File: src/rtl/sprite_rom_arbiter_if.sv
// Sprite ROM arbiter bus: renderer requests/grants, ROM read port and tagged return data.
interface sprite_rom_arbiter_if #(
    parameter int ADDR_W = 10,
    parameter int DATA_W = 16
);
    logic              req1;
    logic [ADDR_W-1:0] base1;
    logic              req2;
    logic [ADDR_W-1:0] base2;
    logic              gnt1;
    logic              gnt2;
    logic              rom_en;
    logic [ADDR_W-1:0] rom_addr;
    logic [DATA_W-1:0] rom_data;
    logic [DATA_W-1:0] rd_data;
    logic              rd_valid1;
    logic              rd_valid2;
    logic              rd_last;
    logic              busy;

    // Renderers and ROM side
    modport master (
        output req1, base1, req2, base2, rom_data,
        input  gnt1, gnt2, rom_en, rom_addr, rd_data, rd_valid1, rd_valid2, rd_last, busy
    );

    // Arbiter side
    modport slave (
        input  req1, base1, req2, base2, rom_data,
        output gnt1, gnt2, rom_en, rom_addr, rd_data, rd_valid1, rd_valid2, rd_last, busy
    );
endinterface

File: src/rtl/sprite_rom_arbiter.sv
// Round-robin arbiter sharing the sprite-pixel ROM read port between two renderers.
// Each grant issues a BURST-word read starting at the latched base; returned data is
// tagged with its owner and last-word flag by a ROM_LAT-deep shift register.
module sprite_rom_arbiter #(
    parameter int ADDR_W  = 10,
    parameter int DATA_W  = 16,
    parameter int BURST   = 8,
    parameter int ROM_LAT = 2
) (
    input  logic                 clock,
    input  logic                 reset,
    sprite_rom_arbiter_if.slave  bus
);
    localparam int CNT_W = (BURST > 1) ? $clog2(BURST) : 1;

    typedef enum logic {IDLE, ISSUE} state_t;
    typedef enum logic {P1, P2} player_t;

    state_t            state;
    state_t            state_next;
    player_t           last_served;
    logic [CNT_W-1:0]  cnt;
    logic [ADDR_W-1:0] base_q;
    logic              grant1;
    logic              grant2;
    logic              issuing;
    logic              burst_done;

    // Owner bit in the return pipe: 0 = player 1, 1 = player 2
    logic [ROM_LAT-1:0] pipe_valid;
    logic [ROM_LAT-1:0] pipe_owner;
    logic [ROM_LAT-1:0] pipe_last;

    assign issuing    = (state == ISSUE);
    assign burst_done = (cnt == CNT_W'(BURST - 1));

    // Arbitration: requests are only looked at in IDLE; ties go to the player not served last
    always_comb begin
        grant1 = 1'b0;
        grant2 = 1'b0;
        if (state == IDLE && !reset) begin
            if (bus.req1 && (!bus.req2 || last_served == P2))
                grant1 = 1'b1;
            else if (bus.req2)
                grant2 = 1'b1;
        end
    end

    // State register
    always_ff @(posedge clock or posedge reset) begin
        if (reset)
            state <= IDLE;
        else
            state <= state_next;
    end

    // Next-state logic
    always_comb begin
        state_next = state;
        case (state)
            IDLE:    if (grant1 || grant2) state_next = ISSUE;
            ISSUE:   if (burst_done)       state_next = IDLE;
            default: state_next = IDLE;
        endcase
    end

    // Burst bookkeeping: latch base and owner on grant, step the word counter while issuing
    always_ff @(posedge clock or posedge reset) begin
        if (reset) begin
            cnt         <= '0;
            base_q      <= '0;
            last_served <= P2;
        end else begin
            if (grant1) begin
                base_q      <= bus.base1;
                last_served <= P1;
            end else if (grant2) begin
                base_q      <= bus.base2;
                last_served <= P2;
            end
            if (issuing)
                cnt <= burst_done ? '0 : cnt + 1'b1;
        end
    end

    // Return-tag pipeline, loaded every cycle so a tag emerges exactly ROM_LAT cycles after rom_en
    generate
        if (ROM_LAT > 1) begin : g_pipe_deep
            always_ff @(posedge clock or posedge reset) begin
                if (reset) begin
                    pipe_valid <= '0;
                    pipe_owner <= '0;
                    pipe_last  <= '0;
                end else begin
                    pipe_valid <= {pipe_valid[ROM_LAT-2:0], issuing};
                    pipe_owner <= {pipe_owner[ROM_LAT-2:0], last_served == P2};
                    pipe_last  <= {pipe_last[ROM_LAT-2:0], issuing & burst_done};
                end
            end
        end else begin : g_pipe_single
            always_ff @(posedge clock or posedge reset) begin
                if (reset) begin
                    pipe_valid <= '0;
                    pipe_owner <= '0;
                    pipe_last  <= '0;
                end else begin
                    pipe_valid <= issuing;
                    pipe_owner <= (last_served == P2);
                    pipe_last  <= issuing & burst_done;
                end
            end
        end
    endgenerate

    // Output decode
    always_comb begin
        bus.gnt1      = grant1;
        bus.gnt2      = grant2;
        bus.rom_en    = issuing;
        bus.rom_addr  = issuing ? base_q + ADDR_W'(cnt) : '0;
        bus.rd_data   = reset ? '0 : bus.rom_data;
        bus.rd_valid1 = pipe_valid[ROM_LAT-1] & ~pipe_owner[ROM_LAT-1];
        bus.rd_valid2 = pipe_valid[ROM_LAT-1] &  pipe_owner[ROM_LAT-1];
        bus.rd_last   = pipe_valid[ROM_LAT-1] &  pipe_last[ROM_LAT-1];
        bus.busy      = issuing | (|pipe_valid);
    end
endmodule
File: src/flat_wrapper.sv
// flat-port wrapper written by rule: the top's interface ports become plain ports
module sprite_rom_arbiter_flat 
#(
    parameter int ADDR_W  = 10,
    parameter int DATA_W  = 16,
    parameter int BURST   = 8,
    parameter int ROM_LAT = 2
)
  (clock, reset, bus_req1, bus_base1, bus_req2, bus_base2, bus_rom_data, bus_gnt1, bus_gnt2, bus_rom_en, bus_rom_addr, bus_rd_data, bus_rd_valid1, bus_rd_valid2, bus_rd_last, bus_busy);
  sprite_rom_arbiter_if #(.ADDR_W(ADDR_W), .DATA_W(DATA_W)) bus_i ();
  input  logic clock;
  input  logic reset;
  input wire logic [$bits(bus_i.req1)-1:0] bus_req1;
  input wire logic [$bits(bus_i.base1)-1:0] bus_base1;
  input wire logic [$bits(bus_i.req2)-1:0] bus_req2;
  input wire logic [$bits(bus_i.base2)-1:0] bus_base2;
  input wire logic [$bits(bus_i.rom_data)-1:0] bus_rom_data;
  output wire logic [$bits(bus_i.gnt1)-1:0] bus_gnt1;
  output wire logic [$bits(bus_i.gnt2)-1:0] bus_gnt2;
  output wire logic [$bits(bus_i.rom_en)-1:0] bus_rom_en;
  output wire logic [$bits(bus_i.rom_addr)-1:0] bus_rom_addr;
  output wire logic [$bits(bus_i.rd_data)-1:0] bus_rd_data;
  output wire logic [$bits(bus_i.rd_valid1)-1:0] bus_rd_valid1;
  output wire logic [$bits(bus_i.rd_valid2)-1:0] bus_rd_valid2;
  output wire logic [$bits(bus_i.rd_last)-1:0] bus_rd_last;
  output wire logic [$bits(bus_i.busy)-1:0] bus_busy;
  assign bus_i.req1 = bus_req1;
  assign bus_i.base1 = bus_base1;
  assign bus_i.req2 = bus_req2;
  assign bus_i.base2 = bus_base2;
  assign bus_i.rom_data = bus_rom_data;
  assign bus_gnt1 = bus_i.gnt1;
  assign bus_gnt2 = bus_i.gnt2;
  assign bus_rom_en = bus_i.rom_en;
  assign bus_rom_addr = bus_i.rom_addr;
  assign bus_rd_data = bus_i.rd_data;
  assign bus_rd_valid1 = bus_i.rd_valid1;
  assign bus_rd_valid2 = bus_i.rd_valid2;
  assign bus_rd_last = bus_i.rd_last;
  assign bus_busy = bus_i.busy;
  sprite_rom_arbiter #(.ADDR_W(ADDR_W), .DATA_W(DATA_W), .BURST(BURST), .ROM_LAT(ROM_LAT)) u_core (.clock(clock), .reset(reset), .bus(bus_i));
endmodule
File: config.mk
export PLATFORM = ihp-sg13g2
export DESIGN_NAME = sprite_rom_arbiter_flat
export DESIGN_NICKNAME = d
export VERILOG_FILES = /design/src/rtl/sprite_rom_arbiter_if.sv /design/src/rtl/sprite_rom_arbiter.sv /design/src/flat_wrapper.sv
export SDC_FILE = /design/constraint.sdc
export NUM_CORES = 1
export LEC_CHECK = 0
export BUFFER_PORTS_ARGS = -buffer_cell sg13g2_buf_2
export CORE_ASPECT_RATIO = 1.2
export CORE_MARGIN = 20
export CORE_UTILIZATION = 25
export DETAILED_ROUTE_END_ITERATION = 8
export PLACE_DENSITY = 0.55
export SETUP_SLACK_MARGIN = 0.15
export SYNTH_ARGS = -nofsm -noshare
export SYNTH_HDL_FRONTEND = slang
export SYNTH_SLANG_ARGS = --single-unit
File: constraint.sdc
create_clock -name clock -period 1.1 [get_ports clock]
set_input_delay 0.11 -clock clock [delete_from_list [all_inputs] [get_ports clock]]
set_output_delay 0.11 -clock clock [all_outputs]
set_load 0.02 [all_outputs]
==> results.py <==
metrics = {
    "outcome": {
        "status": "complete, but fails checks",
        "violations": "negative setup slack",
    },
    "logic_synthesis": {
        "ys_types": 28,
        "synthFlopType": "dfrbpq_1",
        "netlist_instances": 159,
        "synth.mux.area_fraction_pct": 5.228,
        "synth_area_per_cell_um2": 15.28,
        "synth-seq-area-share_pct": 42.35,
        "synth_comb_area_leader": "simple AND/OR/NAND/NOR gates",
        "yosys-top-cells-area": "dfrbpq_1 (42%), a221oi_1 (6.6%), nor2b_1 (6.3%)",
        "syn_area_mm2": 0.002429,
        "synth.largest_area_cell": "dfrbpq_1",
        "synth_top_area_share_pct": 42.35,
        "synthXorXnorAreaFrac_pct": 4.780,
        "synthSimpleGateAreaFrac_pct": 23.97,
        "synth_common_cells": "dfrbpq_1 (21), inv_1 (21), nor2b_1 (17)",
        "ys_warn_count": 1,
        "synth_nets": 199,
        "synth_compound_area_share_pct": 13.44,
        "ys_ff_latch": 21,
    },
    "cells_and_area": {
        "fillers": 579,
        "utilization_pct": 42.36,
        "ff_latch_area_mm2": 0.001041,
        "instances_no_fill": 277,
        "drive_above_1_share_pct": 45.13,
        "multiInputGateArea_mm2": 0.001216,
        "antenna_cells": 0,
        "finalNetCount": 316,
        "area_growth_pct": 59.75,
    },
    "timing": {
        "drv_fanout": 0,
        "worst_clock_skew_ns": 0.002756,
        "fin_crit_sh_pct": 111.9,
        "rsz0062_at_grt": "yes",
        "drv_slew": 0,
        "fmax_mhz": 812.8,
        "tightest_slew_ns": 0.3338,
        "slew_headroom_pct": 86.69,
        "finalHoldWorstSlack_ns": 0.09051,
        "hold_viol": 0,
        "finalSetupViolCount": 8,
        "finalWorstSetupSlack_ns": -0.1304,
        "period_needed_ns": 1.230,
    },
    "drt": {
        "post_drt_wl_per_cell_um": 22.92,
        "metal2Wirelength_um": 3720,
        "first_pass_iters": 4,
        "routed_wl_um": 6348,
        "wl_metal3_um": 2503,
        "num_vias": 1375,
        "first_iter_violations": 77,
        "wl_metal4_um": 124,
        "top_layer_used": "Metal4",
        "viasPerCell": 4.964,
        "drc": 0,
        "ant_nets": 0,
    },
    "clocking": {
        "clk_latency_ns": 0.19,
        "root_buffer": "buf_4",
        "clk_pin_slew_worst_paths_ns": 0.04,
        "cts_tree": "done",
        "cts_buffers": 5,
        "clk_path_buf_depth": 2,
        "cts_max_level": 2,
        "cts_sinks": 21,
    },
    "setup_path": {
        "worstPathRequired_ns": 0.99,
        "start_kind": "flop",
        "critPathCaptureType": "output port",
        "critPathArrivalTime_ns": 1.12,
        "worstSetupPathType": "flop to output port",
        "path_max_fanout": 5,
    },
    "job": {
        "cap_violations": 0,
    },
    "placed_design": {
        "dp_hpwl_um": 5175,
        "dpl.cell_count": 252,
        "portBuffers": 72,
        "place.gp.congestion": 0.5493,
    },
    "floorplan": {
        "start_util_pct": 26.52,
        "die_y_um": 148.0,
        "io_pins": 73,
        "tap_cells": 0,
        "die_w_um": 130.0,
        "row_count": 27,
        "die-area_mm2": 0.01924,
        "core-area_mm2": 0.009161,
    },
    "pwr": {
        "cellPowerDensity_mw_per_mm2": 1218,
        "p_leak_uw": 0.3615,
        "netSwitchingFraction_pct": 31.77,
        "seqPwrFrac_pct": 36.2,
        "p_clk_share_pct": 7.3,
        "switchingPower_uw": 1502,
        "cell_internal_pwr_uw": 3225,
        "combPwrFrac_pct": 56.5,
        "peakVddDrop_mv": 17.36,
    },
    "global_route": {
        "grt.overflow.total": 0,
        "grt_pass1_vias": 1472,
        "grt_pass1_wl_um": 9741,
        "grt_usage_pct": 4.593,
        "grt_max_degree": 9,
        "grt_antenna_before_repair": 0,
    },
    "hold_path": {
        "hold_path_class": "input pin to flop",
    },
}
[layout by cell type (no fill, tap or decap)]
| cell | synthesis | layout |
|---|---|---|
| a21o_1 | 8 | 8 |
| dfrbpq_1 | 21 | 14 |
| nor2_2 | 0 | 2 |
| mux2_1 | 7 | 2 |
| or2_1 | 1 | 1 |
| and4_2 | 1 | 1 |
| a21oi_1 | 3 | 2 |
| dfrbpq_2 | 0 | 7 |
| xnor2_1 | 6 | 6 |
| nand3_1 | 4 | 4 |
| a221oi_1 | 11 | 11 |
| buf_8 | 0 | 18 |
| and2_2 | 0 | 1 |
| mux2_2 | 0 | 5 |
| buf_16 | 1 | 3 |
| buf_1 | 4 | 26 |
| nand4_1 | 1 | 1 |
| nor3_1 | 6 | 3 |
| buf_2 | 5 | 74 |
| a21oi_2 | 0 | 1 |
| nand2_2 | 0 | 2 |
| nor4_2 | 0 | 1 |
| and2_1 | 9 | 8 |
| nor3_2 | 0 | 3 |
| nor2b_1 | 17 | 17 |
| inv_1 | 21 | 24 |
| nand2b_1 | 2 | 2 |
| and4_1 | 1 | 1 |
| and3_2 | 0 | 2 |
| buf_4 | 1 | 5 |
| nand2_1 | 5 | 3 |
| nor2_1 | 14 | 12 |
| or3_1 | 1 | 1 |
| xor2_1 | 2 | 2 |
| o21ai_1 | 3 | 3 |
| a22oi_1 | 1 | 1 |
[what timing repair did]
item / in CTS / in global routing
endpoints found under the setup margin: 20 / 31
hold buffers: 0 / 0
resized for setup: 30 / 29
setup buffers: 11 / 6
pin swaps: 13 / 11
[cell families (layout without fill, tap and decap cells)]
family          after synthesis  in the layout
simple gates                 65             65
compound gates               26             26
mux                           7              7
xor+xnor                      8              8
buf+inv                      32            150
flops                        21             21
[through the flow]
stage	setup WS (ns)	instance area, µm²	setup TNS, ns	total power [µW]
2_1_floorplan	0.09971	2464	0	3076
3_3_place_gp	0.03043	3224	0	3755
3_5_place_dp	0.02405	3224	0	3760
4_1_cts	-0.1346	3585	-0.7128	4521
5_1_grt	-0.1994	3881	-1.244	5047
6_report	-0.1304	3881	-0.6787	4727
[worst paths after layout]
| path | from | end | slack, ns | depth (start not counted) |
|---|---|---|---|---|
| max | u_core.cnt[0] | bus_rom_addr[6] | -0.13 | 6 |
| min | bus_base2[8] | u_core.base_q[8] | 0.09 | 3 |
| max reg2reg | u_core.bus.rom_en | u_core.base_q[7] | 0.16 | 6 |
| min reg2reg | u_core.pipe_owner[0] | u_core.pipe_owner[1] | 0.20 | 0 |
| min in group asynchronous | reset | u_core.last_served | 0.37 | 3 |
| max in group asynchronous | reset | u_core.pipe_last[0] | 0.51 | 4 |
[sequential cells by signal, summed over array words and instances, names as in the netlist]
| signal | cells |
|---|---|
| u_core.base_q | 10 |
| u_core.cnt | 3 |
| u_core.pipe_last | 2 |
| u_core.pipe_owner | 2 |
| u_core.pipe_valid | 2 |
| u_core.bus.rom_en | 1 |
| u_core.last_served | 1 |
[per-layer routing]
layer	up-vias	GRT usage (%)
Metal3	16	6.549
Metal2	574	12.74
Metal4	0	0
Metal5	-	0
Metal1	785	-
[power by group through the flow]
stage / logic, µW / clock network [µW] / registers, µW
4_1_cts: 2460 / 356 / 1700
5_1_grt: 2910 / 385 / 1750
3_5_place_dp: 2070 / 0 / 1690
6_report: 2670 / 347 / 1710
2_1_floorplan: 1400 / 0 / 1680
3_3_place_gp: 2070 / 0 / 1680
[final cells by class]
class,instances,area share (%)
repair buffers,121,36.61
clock buffers,5,1.870
inverters,21,2.945
clock inverters,3,0.4208
multi-input cells,106,31.32
flip-flops and latches,21,26.84
[critical path, stage by stage, from the launching register on]
cell      delay, ns
dfrbpq_2       0.20
and2_1         0.10
a221oi_1       0.07
buf_2          0.12
nor4_2         0.14
mux2_2         0.22
buf_8          0.08
Note: power is estimated with default switching activity, not from simulation.
